## config.mk

```make
export PLATFORM = ihp-sg13g2
export DESIGN_NAME = shift_sequencer_flat
export DESIGN_NICKNAME = d
export VERILOG_FILES = /design/src/rtl/shift_sequencer_if.sv /design/src/rtl/shift_sequencer.sv /design/src/flat_wrapper.sv
export SDC_FILE = /design/constraint.sdc
export NUM_CORES = 1
export LEC_CHECK = 0
export BUFFER_PORTS_ARGS = -buffer_cell sg13g2_buf_2
export CORE_AREA = 30 30 93 96
export CTS_BUF_LIST = sg13g2_buf_8
export CTS_CLUSTER_SIZE = 8
export DETAILED_ROUTE_END_ITERATION = 8
export DIE_AREA = 0 0 123 126
export PLACE_DENSITY_LB_ADDON = 0.15
export SLEW_MARGIN = 20
export SYNTH_ARGS = -nofsm -noshare
export SYNTH_HDL_FRONTEND = slang
export SYNTH_SLANG_ARGS = --single-unit
```

## constraint.sdc

```tcl
create_clock -name clk -period 2.3 [get_ports clk]
set_clock_uncertainty 0.05 [all_clocks]
set_input_delay 0.46 -clock clk [delete_from_list [all_inputs] [get_ports clk]]
set_output_delay 0.46 -clock clk [all_outputs]
set_load 0.1 [all_outputs]
```

## src/rtl/shift_sequencer_if.sv

```systemverilog
// Request/strobe bundle between a requester and shift_sequencer.
// The master drives the request side; the slave (sequencer) drives the shift-register strobes and status.
interface shift_sequencer_if #(
  parameter int unsigned WIDTH = 4,
  parameter int unsigned CW    = 3
);
  logic             start;
  logic             abort;
  logic [WIDTH-1:0] data_in;
  logic [CW-1:0]    shift_count;
  logic             serial_in;

  logic             sr_load;
  logic [WIDTH-1:0] sr_pdata;
  logic             sr_shift;
  logic             sr_msb_in;
  logic             busy;
  logic             done;
  logic [CW-1:0]    shifts_left;

  modport master (
    output start, abort, data_in, shift_count, serial_in,
    input  sr_load, sr_pdata, sr_shift, sr_msb_in, busy, done, shifts_left
  );

  modport slave (
    input  start, abort, data_in, shift_count, serial_in,
    output sr_load, sr_pdata, sr_shift, sr_msb_in, busy, done, shifts_left
  );
endinterface

```

## src/rtl/shift_sequencer.sv

```systemverilog
// Sequences an external parallel-load / serial-shift register: one load, N paced right-shifts, done pulse.
// Outputs are Moore-decoded from state; sr_shift/sr_msb_in also depend on the prescaler and abort.
module shift_sequencer #(
  parameter int unsigned WIDTH    = 4,
  parameter int unsigned CW       = 3,
  parameter int unsigned TICK_DIV = 4
) (
  input  logic              clk,
  input  logic              resetn,
  shift_sequencer_if.slave  bus
);
  localparam int unsigned PW = 8;
  localparam logic [PW-1:0] LAST_TICK = PW'(TICK_DIV - 1);
  localparam logic [CW-1:0] MAX_COUNT = CW'(WIDTH);

  typedef enum logic [1:0] {
    IDLE  = 2'd0,
    LOAD  = 2'd1,
    SHIFT = 2'd2,
    DONE  = 2'd3
  } state_t;

  state_t           state;
  state_t           state_next;
  logic [PW-1:0]    prescaler;
  logic [PW-1:0]    prescaler_next;
  logic [CW-1:0]    shifts_left;
  logic [CW-1:0]    shifts_left_next;
  logic [WIDTH-1:0] pdata;
  logic [WIDTH-1:0] pdata_next;
  logic             tick;

  // State and sequencing registers
  always_ff @(posedge clk or negedge resetn) begin
    if (!resetn) begin
      state       <= IDLE;
      prescaler   <= '0;
      shifts_left <= '0;
      pdata       <= '0;
    end else begin
      state       <= state_next;
      prescaler   <= prescaler_next;
      shifts_left <= shifts_left_next;
      pdata       <= pdata_next;
    end
  end

  // Next-state and shift-tick decode; abort outranks a coincident shift tick
  always_comb begin
    state_next       = state;
    prescaler_next   = prescaler;
    shifts_left_next = shifts_left;
    pdata_next       = pdata;
    tick             = 1'b0;

    case (state)
      IDLE: begin
        if (bus.start) begin
          pdata_next       = bus.data_in;
          shifts_left_next = (bus.shift_count > MAX_COUNT) ? MAX_COUNT : bus.shift_count;
          state_next       = LOAD;
        end
      end

      LOAD: begin
        prescaler_next = '0;
        state_next     = (shifts_left == '0) ? DONE : SHIFT;
      end

      SHIFT: begin
        prescaler_next = (prescaler == LAST_TICK) ? '0 : prescaler + PW'(1);
        if (bus.abort) begin
          state_next = DONE;
        end else if (prescaler == LAST_TICK) begin
          tick             = 1'b1;
          shifts_left_next = shifts_left - CW'(1);
          if (shifts_left == CW'(1)) begin
            state_next = DONE;
          end
        end
      end

      DONE: begin
        state_next = IDLE;
      end

      default: begin
        state_next = IDLE;
      end
    endcase
  end

  assign bus.sr_load     = (state == LOAD);
  assign bus.sr_shift    = tick;
  assign bus.sr_msb_in   = tick & bus.serial_in;
  assign bus.sr_pdata    = pdata;
  assign bus.busy        = (state != IDLE);
  assign bus.done        = (state == DONE);
  assign bus.shifts_left = shifts_left;

endmodule

```

## src/flat_wrapper.sv

```systemverilog
// flat-port wrapper written by rule: the top's interface ports become plain ports
module shift_sequencer_flat 
#(
  parameter int unsigned WIDTH    = 4,
  parameter int unsigned CW       = 3,
  parameter int unsigned TICK_DIV = 4
)
  (clk, resetn, bus_start, bus_abort, bus_data_in, bus_shift_count, bus_serial_in, bus_sr_load, bus_sr_pdata, bus_sr_shift, bus_sr_msb_in, bus_busy, bus_done, bus_shifts_left);
  shift_sequencer_if #(.WIDTH(WIDTH), .CW(CW)) bus_i ();
  input  logic clk;
  input  logic resetn;
  input wire logic [$bits(bus_i.start)-1:0] bus_start;
  input wire logic [$bits(bus_i.abort)-1:0] bus_abort;
  input wire logic [$bits(bus_i.data_in)-1:0] bus_data_in;
  input wire logic [$bits(bus_i.shift_count)-1:0] bus_shift_count;
  input wire logic [$bits(bus_i.serial_in)-1:0] bus_serial_in;
  output wire logic [$bits(bus_i.sr_load)-1:0] bus_sr_load;
  output wire logic [$bits(bus_i.sr_pdata)-1:0] bus_sr_pdata;
  output wire logic [$bits(bus_i.sr_shift)-1:0] bus_sr_shift;
  output wire logic [$bits(bus_i.sr_msb_in)-1:0] bus_sr_msb_in;
  output wire logic [$bits(bus_i.busy)-1:0] bus_busy;
  output wire logic [$bits(bus_i.done)-1:0] bus_done;
  output wire logic [$bits(bus_i.shifts_left)-1:0] bus_shifts_left;
  assign bus_i.start = bus_start;
  assign bus_i.abort = bus_abort;
  assign bus_i.data_in = bus_data_in;
  assign bus_i.shift_count = bus_shift_count;
  assign bus_i.serial_in = bus_serial_in;
  assign bus_sr_load = bus_i.sr_load;
  assign bus_sr_pdata = bus_i.sr_pdata;
  assign bus_sr_shift = bus_i.sr_shift;
  assign bus_sr_msb_in = bus_i.sr_msb_in;
  assign bus_busy = bus_i.busy;
  assign bus_done = bus_i.done;
  assign bus_shifts_left = bus_i.shifts_left;
  shift_sequencer #(.WIDTH(WIDTH), .CW(CW), .TICK_DIV(TICK_DIV)) u_core (.clk(clk), .resetn(resetn), .bus(bus_i));
endmodule
```

Word-level counts from Yosys, hierarchy flattened

Cells that the tools add are included.

Bits in writable memories: 0
Logic and storage cells: 42
Input port bits: 12
Latch bits: 0
Memories kept: 0
Flip-flop bits (word level): 17
Output and inout bits: 12
Bits in read-only memories: 0

Bitwise logic cells: 1
Multiplexer cells: 16
Order comparisons: 1
Eq/ne operators: 10
Shift-type cells: 0
Multipliers: 0
Add/subtract/negate cells: 2
Div/mod/pow operators: 0
Reductions and logical operators: 8

Operators by type and width:

| kind                                                 | number |
|---|---|
| case mux 8 bit (2 select lines)                      | 1 |
| two-way mux 3 bit                                    | 4 |
| adder 8 x 1 -> 8 bit, second input constant          | 1 |
| == test 8 x 2 -> 1 bit, second input constant        | 1 |
| two-way mux 2 bit                                    | 4 |
| two-way mux 8 bit                                    | 1 |
| case mux 2 bit (4 select lines)                      | 1 |
| != test 3 x 2 -> 1 bit, second input constant        | 2 |
| case mux 3 bit (2 select lines)                      | 1 |
| nonzero test 2 bit                                   | 3 |
| == test 2 bit, second input constant                 | 2 |
| two-way mux 1 bit                                    | 4 |
| != test 2 bit, second input constant                 | 2 |
| AND reduction 4 bit                                  | 1 |
| == test 3 x 1 -> 1 bit, second input constant        | 1 |
| greater-than comparator 3 bit, second input constant | 1 |
| logical NOT 3 bit                                    | 1 |
| AND reduction 3 bit                                  | 1 |
| subtractor 3 x 1 -> 3 bit, second input constant     | 1 |
| == test 2 x 1 -> 1 bit, second input constant        | 1 |
| logical NOT 2 bit                                    | 1 |
| != test 2 x 1 -> 1 bit, second input constant        | 1 |
| AND reduction 2 bit                                  | 1 |
| bitwise AND 1 bit                                    | 1 |

Depth between registers and ports, before layout

Gate-level depths: netlist of run 1.

Word-level depth: 5
Gate-level depth with buffers: 6
Mapped depth without buffers: 4

Worst setup path before layout of run 1

No wires, ideal clock.

Kind: register -> output
Start point: reg u_core.prescaler[4]
End point: out bus_sr_msb_in
Arrival time: 1.445 ns
Stages on the path, launching flop included: 5
Data required time: 1.790 ns
Setup slack: 0.345 ns
Path buffers: 0
Cell sequence: dfrbpq_1 or4_1 nor4_2 and2_1 and2_1

Word-level cells in the longest chain between the ends: 5

Ends and longest elaborated chain:

| item                   | line                  | source |
|---|---|---|
| start, declared        | shift_sequencer.sv:25 | `logic [PW-1:0] prescaler;` |
| start signal, assigned | shift_sequencer.sv:42 | `prescaler <= prescaler_next;` |
| == test 8 x 2 -> 1 bit | shift_sequencer.sv:74 | `end else if (prescaler == LAST_TICK) begin` |
| two-way mux 1 bit      | shift_sequencer.sv:74 |  |
| two-way mux 1 bit      | shift_sequencer.sv:72 | `if (bus.abort) begin` |
| two-way mux 1 bit      | shift_sequencer.sv:56 | `case (state)` |
| named net bus_sr_shift | flat_wrapper.sv:19    | `output wire logic [$bits(bus_i.sr_shift)-1:0] bus_sr_shift;` |
| bitwise AND 1 bit      | shift_sequencer.sv:95 | `assign bus.sr_msb_in = tick & bus.serial_in;` |
| end, declared          | flat_wrapper.sv:20    | `output wire logic [$bits(bus_i.sr_msb_in)-1:0] bus_sr_msb_in;` |

The timed path passes the listed nets, and every way through them passes these cells.

Final worst setup path of run 1

Start point: reg u_core.prescaler[4]
End point: out bus_sr_msb_in

Word-level cells in the longest chain between the ends: 5

Ends and longest elaborated chain:

| item                   | line |
|---|---|
| == test 8 x 2 -> 1 bit | shift_sequencer.sv:74 |
| two-way mux 1 bit      | shift_sequencer.sv:74 |
| two-way mux 1 bit      | shift_sequencer.sv:72 |
| two-way mux 1 bit      | shift_sequencer.sv:56 |
| bitwise AND 1 bit      | shift_sequencer.sv:95 |

Every way passes these cells.

==> flow_summary.ini, run 1 <==
[placed_design]
placement.io_buffers = 23
dpl.hpwl_um = 2924
preCtsSetupSlack_ps = 692.5
gp_congestion = 0.4910

[power]
totalPowerFinal_mw = 1.498
vdd_ir_drop_max_uv = 3889
power_per_cell_area_nw_per_um2 = 684.2
cell_leakage_power_nw = 124.5

[sta]
min_period_over_period_pct = 76.94
finalHoldWorstSlack_ps = 262.6
slew_headroom_pct = 90.57
final_hold_viol_count = 0
report.final.slew_viol_count = 0
totalNegativeSetupSlack_ps = 0
timing.final.crit_period_ps = 1770
highest_achievable_clock_rate_ghz = 0.5651
rsz_0062_raised_after_global_routing = false
finalSetupViolations = 0
setup_ws_ps = 530.4
drv_fanout = 0
worst_slew_pin_slew_ps = 236.4

[min_path]
hold_start = u_core.bus.sr_pdata[1]
hold_path_end = u_core.bus.sr_pdata[1]
min_delay_path_depth = 1
type_of_the_worst_min_delay_path = reg2reg

[synth]
syn_avg_cell_area_um2 = 16.17
mappedNetlistArea_um2 = 1827
syn_inst = 113
register_bit_total_from_synthesis = 17
ys_warn_count = 1
synthesis.nets = 125
synth.lib_cells_used.distinct = 26
sequential_area_share_after_synthesis_pct = 45.58

[routing]
drtIter0Drc = 92
overall_via_count_from_detail_route = 925
vias_per_cell = 6.293
antenna_left = 0
postRouteWirelength_um = 3696
detailedRoute.firstPassIterationCount = 4
drc = 0
drt-wirelength-per-cell_um = 25.14

[finish]
syn_to_final_growth_pct = 19.86
top_library_cells_by_usage_in_the_layout_fill_and_taps_aside = 23 x buf_2, 17 x dfrbpq_1, 14 x o21ai_1
final_util_pct = 54.62
fraction_of_final_layout_cells_sized_beyond_drive_strength_1_pct = 20.41
mostFrequentLayoutCell = buf_2
final_net_count = 158
antenna_cells = 0

[setup_path]
crit-reg2reg-launch = u_core.prescaler[4]
setup.worst_path.end_class = primary output
startpoint_type = flip-flop
criticalPathCategory = reg2out
timing.critical_path.max_delay_family = simple AND/OR/NAND/NOR gates
worst-endpoint-required_ps = 1790
crit_path_max_incr_delay_ps = 270
reg2reg_setup_slack_ps = 1070
path_cells = or4_1 -> nor4_2 -> and2_1 -> and2_1 -> buf_2
cp_data_arrival_time_ps = 1260
cp_common_cell = and2_1
rr_endpoint = u_core.state[0]
critical_path.n_buffers_inverters = 1
critPathSlowestCell = or4_1
r2r_cells = 4
crit_fanout = 7

[global_route]
use_metal2_pct = 8.425
grtUsagemetal4_pct = 0
globalRouteTotalUtil_pct = 3.337
antenna_found_initial = 0
grt_remaining_overflow = 0
groute.layer.metal3.usage_pct = 5.313
vias_in_the_first_global_route = 894
top_usage_layer = Metal2
first_pass_grt_wire_length_um = 5587
largest_net_degree_at_the_start_of_global_routing = 9

[floorplanning]
floorplan.tapcells = 0
initial_utilization_pct = 45.57
core_area_um2 = 4010
floorplan.die.width_um = 123
floorplan.die_area_um2 = 15500
fp-row-count = 17
die_height_um = 126
num_io_pins = 24

[clocking]
cts_buffer_depth = 2
clk_latency_ps = 140
clock_tree.htree_level_count = 2
cts_inserted_buffers = 5
clock_tree.root_cell = buf_8
clock_tree_from_tritoncts = done
post_cts.resized_instances = 0
hold_buffers = 0
postCtsSetupRepairBufs = 0
clock-sinks = 17
clk_pin_slew_ps = 30

[status]
run_status = finished clean

[job]
max_cap_viol_count = 0
## metal layers
| layer | vias to the layer above | routed length, µm |
|---|---|---|
| Metal1 | 492 | - |
| Metal3 | 19 | 1632 |
| Metal5 | - | 0 |
| Metal2 | 414 | 1998 |
| Metal4 | 0 | 65 |
## worst max-delay path by stage
stage | start | to | slack, ps | depth (start not counted)
finish | u_core.prescaler[4] | bus_sr_msb_in | 530 | 5
global placement | u_core.prescaler[4] | bus_sr_msb_in | 710 | 5
floorplan | u_core.prescaler[4] | bus_sr_msb_in | 350 | 4
global route | u_core.prescaler[4] | bus_sr_msb_in | 450 | 5
CTS | u_core.prescaler[4] | bus_sr_msb_in | 530 | 5
detailed placement | u_core.prescaler[4] | bus_sr_msb_in | 690 | 5
## registers in the layout, indices dropped and copies added, names as in the netlist
name                    flops
u_core.prescaler            8
u_core.bus.shifts_left      3
u_core.state                2
u_core.bus.sr_pdata         4
## layout make-up
type                            count  area, µm²
Clock buffer                        5      117.9
Clock inverter                      3      16.33
Fill cell                         237       1820
Inverter                            5      27.22
Multi-Input combinational cell     86      929.0
Sequential cell                    17      832.8
Timing Repair Buffer               31      266.7
## logic make-up (layout without fill, tap and decap cells)
| logic type | after synthesis | in the layout | share of synthesized area [%] |
|---|---|---|---|
| simple gates | 50 | 50 | 27.31 |
| compound gates | 30 | 30 | 17.57 |
| buf+inv | 10 | 44 | 3.575 |
| mux | 6 | 6 | 5.959 |
| flops | 17 | 17 | 45.58 |
## synth_stat cells (all sizes together)
master | instances | share of area [%]
or2 | 2 | 0.99
nor4 | 2 | 1.8
o21ai | 14 | 7.0
nor2b | 5 | 2.5
and2 | 6 | 3.0
a21o | 5 | 3.5
nand2 | 7 | 3.0
and4 | 2 | 1.6
nor2 | 4 | 1.6
or4 | 3 | 2.4
nor3 | 4 | 2.0
nand4 | 1 | 0.60
mux2 | 6 | 6.0
inv | 5 | 1.5
dfrbpq | 17 | 46
nand3b | 2 | 1.4
a21oi | 4 | 2.0
nand3 | 1 | 0.50
nand2b | 8 | 4.0
a22oi | 2 | 1.2
or3 | 3 | 2.1
a221oi | 5 | 4.0
buf | 5 | 2.1
## metrics by stage
step / cell area (µm²) / cells
6_report: 2190 / 147
3_5_place_dp: 2056 / 139
5_1_grt: 2190 / 147
2_1_floorplan: 1827 / 113
4_1_cts: 2190 / 147
3_3_place_gp: 2056 / 139
## report_power, final
group / total [mW] / switching, mW / internal (mW)
clock: 0.250 / 0.0859 / 0.164
combinational: 0.672 / 0.489 / 0.183
sequential: 0.577 / 0.0484 / 0.529
total: 1.50 / 0.623 / 0.875
(Power assumes the default switching activity.)
==> inputs of run 2 (changes only) <==
==> constraint.sdc (replaced) <==
create_clock -name clk -period 1.5 [get_ports clk]
set_clock_uncertainty 0.05 [all_clocks]
set_input_delay 0.3 -clock clk [delete_from_list [all_inputs] [get_ports clk]]
set_output_delay 0.3 -clock clk [all_outputs]
set_load 0.1 [all_outputs]
==> flow_summary.ini, run 2 (synthesis gave the netlist of run 1 again) <==
[finish]
final_util_pct = 55.93
syn_to_final_growth_pct = 22.74
registers.top_by_ff_count = u_core.prescaler
top_library_cells_by_usage_in_the_layout_fill_and_taps_aside = 23 x buf_2, 17 x dfrbpq_1, 14 x o21ai_1
final_net_count = 159
layout.area.seq_um2 = 832.8
n_fill_cell = 241
mostFrequentLayoutCell = buf_2
fraction_of_final_layout_cells_sized_beyond_drive_strength_1_pct = 22.97
antenna_cells = 0
number_of_flip_flops_under_the_largest_register_name = 8
multi_input_comb_area_um2 = 936.2

[floorplanning]
die_height_um = 126
core_area_um2 = 4010
floorplan.die.width_um = 123
floorplan.tapcells = 0
num_io_pins = 24
initial_utilization_pct = 45.57
floorplan.die_area_um2 = 15500
fp-row-count = 17

[setup_path]
crit-reg2reg-launch = u_core.prescaler[5]
setup.worst_path.end_class = primary output
rr_endpoint = u_core.state[0]
crit_path_max_incr_delay_ps = 260
critPathSlowestCell = or4_1
timing.critical_path.max_delay_family = simple AND/OR/NAND/NOR gates
worst-endpoint-required_ps = 1150
path_cells = or4_1 -> nor4_2 -> and2_2 -> and2_2 -> buf_16
startpoint_type = flip-flop
cp_common_cell = and2_2
critical_path.n_buffers_inverters = 1
criticalPathCategory = reg2out
r2r_cells = 4
crit_fanout = 5
cp_data_arrival_time_ps = 1080
reg2reg_setup_slack_ps = 300

[min_path]
hold_start = u_core.bus.sr_pdata[3]
min_delay_path_depth = 1
hold_path_end = u_core.bus.sr_pdata[3]
type_of_the_worst_min_delay_path = reg2reg

[sta]
worst_slew_pin_slew_ps = 235.6
setup_ws_ps = 68.48
rsz_0062_raised_after_global_routing = false
slew_headroom_pct = 90.60
report.final.slew_viol_count = 0
finalSetupViolations = 0
drv_fanout = 0
highest_achievable_clock_rate_ghz = 0.6986
final_hold_viol_count = 0
timing.final.crit_period_ps = 1432
min_period_over_period_pct = 95.43
totalNegativeSetupSlack_ps = 0

[clocking]
post_cts.resized_instances = 0
clock-sinks = 17
clk_latency_ps = 140
clock_tree_from_tritoncts = done
hold_buffers = 0
postCtsSetupRepairBufs = 0
cts_inserted_buffers = 5
clk_pin_slew_ps = 30
clock_tree.root_cell = buf_8
cts_buffer_depth = 2
clock_tree.htree_level_count = 2

[status]
run_status = finished clean

[global_route]
globalRouteTotalUtil_pct = 3.434
first_pass_grt_wire_length_um = 5954
antenna_found_initial = 0
largest_net_degree_at_the_start_of_global_routing = 9
vias_in_the_first_global_route = 944
grt_remaining_overflow = 0

[routing]
drc = 0
antenna_left = 0
overall_via_count_from_detail_route = 901
detailedRoute.firstPassIterationCount = 4
drtIter0Drc = 32
vias_per_cell = 6.088
drt-wirelength-per-cell_um = 25.82
postRouteWirelength_um = 3822

[placed_design]
placement.io_buffers = 23
dpl.hpwl_um = 3042
preCtsSetupSlack_ps = 180.4
gp_congestion = 0.4966

[power]
power_per_cell_area_nw_per_um2 = 1032
vdd_ir_drop_max_uv = 7247
cell_leakage_power_nw = 120.4

[job]
max_cap_viol_count = 0
-- run 2: cell types whose count changed in the layout (fill, tap and decap cells not counted), sizes merged --
cell | before | now
buf | 36 | 37
-- run 2: worst max path at each step --
stage | from | end | slack, ps | depth (start not counted)
after detailed placement | u_core.prescaler[4] | bus_sr_shift | 180 | 4
after CTS | u_core.prescaler[4] | bus_sr_shift | 20 | 4
final | u_core.prescaler[5] | bus_sr_msb_in | 70 | 5
after global placement | u_core.prescaler[4] | bus_sr_shift | 210 | 4
after floorplan | u_core.prescaler[4] | bus_sr_msb_in | -50 | 4
after global routing | u_core.prescaler[5] | bus_sr_msb_in | 10 | 5
-- run 2: layer usage --
layer	vias to the layer above	global-route usage, %	wire (µm)
Metal1	490	-	-
Metal2	404	8.784	2155
Metal3	7	5.380	1636
Metal4	0	0	30
Metal5	-	0	0
-- run 2: layout make-up --
type	instances	share of cell area, %
clock buffer	5	5.259
multi-input combinational	86	41.75
clock inverter	3	0.7282
timing repair buffer	32	13.92
inverter	5	1.214
sequential	17	37.14
-- run 2: per-stage QoR --
step                instances  power [mW]  area (µm²)  hold WS (ps)
floorplan                 113       1.705        1834         258.1
global placement          140       1.929        2108         257.7
detailed placement        140       1.941        2108         260.3
CTS                       148       2.331        2243         267.2
global route              148       2.418        2243         275.1
finish                    148       2.314        2243         263.8
-- run 2: report_power, final --
group | switching (mW) | total (mW) | internal, mW
combinational | 0.752 | 1.04 | 0.290
clock | 0.133 | 0.384 | 0.251
sequential | 0.0776 | 0.888 | 0.810
total | 0.963 | 2.31 | 1.35
==> inputs of run 3 (changes only) <==
--- a/config.mk
+++ b/config.mk
@@ -6,12 +6,14 @@
 export NUM_CORES = 1
 export LEC_CHECK = 0
 export BUFFER_PORTS_ARGS = -buffer_cell sg13g2_buf_2
+export CAP_MARGIN = 20
 export CORE_AREA = 30 30 93 96
 export CTS_BUF_LIST = sg13g2_buf_8
 export CTS_CLUSTER_SIZE = 8
 export DETAILED_ROUTE_END_ITERATION = 8
 export DIE_AREA = 0 0 123 126
 export PLACE_DENSITY_LB_ADDON = 0.15
+export SETUP_SLACK_MARGIN = 0.2
 export SLEW_MARGIN = 20
 export SYNTH_ARGS = -nofsm -noshare
 export SYNTH_HDL_FRONTEND = slang
==> flow_summary.ini, run 3 (synthesis gave the netlist of run 1 again) <==
[sta]
rsz_0062_raised_after_global_routing = true
report.final.slew_viol_count = 0
highest_achievable_clock_rate_ghz = 0.7250
min_period_over_period_pct = 91.96
setup_ws_ps = 120.6
finalSetupViolations = 0
drv_fanout = 0
timing.final.crit_period_ps = 1379
slew_headroom_pct = 90.60
worst_slew_pin_slew_ps = 235.6
totalNegativeSetupSlack_ps = 0
final_hold_viol_count = 0

[finish]
fraction_of_final_layout_cells_sized_beyond_drive_strength_1_pct = 25.00
mostFrequentLayoutCell = buf_2
top_library_cells_by_usage_in_the_layout_fill_and_taps_aside = 23 x buf_2, 19 x buf_1, 14 x o21ai_1
number_of_flip_flops_under_the_largest_register_name = 8
antenna_cells = 0
final_net_count = 171
registers.top_by_ff_count = u_core.prescaler
syn_to_final_growth_pct = 29.10

[power]
power_per_cell_area_nw_per_um2 = 987.8
cell_leakage_power_nw = 115.7
vdd_ir_drop_max_uv = 7516

[setup_path]
crit_path_max_incr_delay_ps = 230
path_cells = or4_1 -> nor4_2 -> and2_2 -> and2_2 -> buf_16
startpoint_type = flip-flop
cp_common_cell = and2_2
worst-endpoint-required_ps = 1150
timing.critical_path.max_delay_family = simple AND/OR/NAND/NOR gates
critical_path.n_buffers_inverters = 1
setup.worst_path.end_class = primary output
crit_fanout = 2
critPathSlowestCell = or4_1
cp_data_arrival_time_ps = 1030
criticalPathCategory = reg2out

[clocking]
hold_buffers = 0
clock_tree.root_cell = buf_8
clk_latency_ps = 140
clock-sinks = 17
clock_tree.htree_level_count = 2
cts_inserted_buffers = 5
cts_buffer_depth = 2
clock_tree_from_tritoncts = done
clk_pin_slew_ps = 20

[routing]
antenna_left = 0
drt-wirelength-per-cell_um = 25.42
drtIter0Drc = 53
detailedRoute.firstPassIterationCount = 4
vias_per_cell = 6.144
overall_via_count_from_detail_route = 983
postRouteWirelength_um = 4067
drc = 0

[min_path]
type_of_the_worst_min_delay_path = reg2reg

[floorplanning]
floorplan.die.width_um = 123
initial_utilization_pct = 45.57
floorplan.tapcells = 0
core_area_um2 = 4010
die_height_um = 126
fp-row-count = 17
floorplan.die_area_um2 = 15500
num_io_pins = 24

[global_route]
grt_remaining_overflow = 0
vias_in_the_first_global_route = 970
first_pass_grt_wire_length_um = 6177
largest_net_degree_at_the_start_of_global_routing = 9
antenna_found_initial = 0
globalRouteTotalUtil_pct = 3.537

[status]
run_status = finished clean

[placed_design]
dpl.hpwl_um = 3042
gp_congestion = 0.4966
placement.io_buffers = 23
preCtsSetupSlack_ps = 180.4

[job]
max_cap_viol_count = 0
## run 3: cell types whose count changed in the layout (fill, tap and decap cells not counted), sizes merged
cell  delta
buf     +12
## run 3: area by class of cell
class | instances | area (µm²)
Clock buffer | 5 | 117.9
Clock inverter | 3 | 16.33
Fill cell | 233 | 1651
Inverter | 5 | 27.22
Multi-Input combinational cell | 86 | 941.7
Sequential cell | 17 | 840.1
Timing Repair Buffer | 44 | 415.5
## run 3: repair_timing
| action | 4_1_cts | 5_1_grt |
|---|---|---|
| pin swaps | 4 | 6 |
| endpoints found under the setup margin | 2 | 3 |
| resized for setup | 5 | 3 |
| setup buffers | 5 | 7 |
## run 3: stage by stage
| step | instances | instance area [µm²] | total power, mW | utilization (%) | hold WS (ps) |
|---|---|---|---|---|---|
| after floorplan | 113 | 1834 | 1.705 | - | 258.1 |
| after global placement | 140 | 2108 | 1.929 | 52.58 | 257.7 |
| after detailed placement | 140 | 2108 | 1.941 | 52.58 | 260.3 |
| after CTS | 153 | 2292 | 2.332 | 57.15 | 267.2 |
| after global routing | 160 | 2359 | 2.436 | 58.82 | 275.1 |
| final | 160 | 2359 | 2.330 | 58.82 | 263.5 |
## run 3: worst paths after layout
| path | cells after the start | slack (ps) | startpoint | to |
|---|---|---|---|---|
| hold reg to reg | 1 | 260 | u_core.bus.sr_pdata[3] | u_core.bus.sr_pdata[3] |
| setup / recovery | 5 | 120 | u_core.prescaler[5] | bus_sr_msb_in |
| max in group asynchronous | 2 | 820 | resetn | u_core.bus.sr_pdata[3] |
| hold / removal | 1 | 260 | u_core.bus.sr_pdata[3] | u_core.bus.sr_pdata[3] |
| setup reg to reg | 6 | 160 | u_core.prescaler[5] | u_core.state[0] |
| min in group asynchronous | 1 | 280 | resetn | u_core.bus.shifts_left[2] |
## run 3: per-layer routing
metal	wire length (µm)	global-route usage [%]
Metal3	1700	5.425
Metal5	0	0
Metal2	2333	9.202
Metal4	33	0
## run 3: report_power, final
group          internal [mW]  switching [mW]
sequential             0.811          0.0795
clock                  0.251           0.132
combinational          0.300           0.756
total                   1.36           0.968
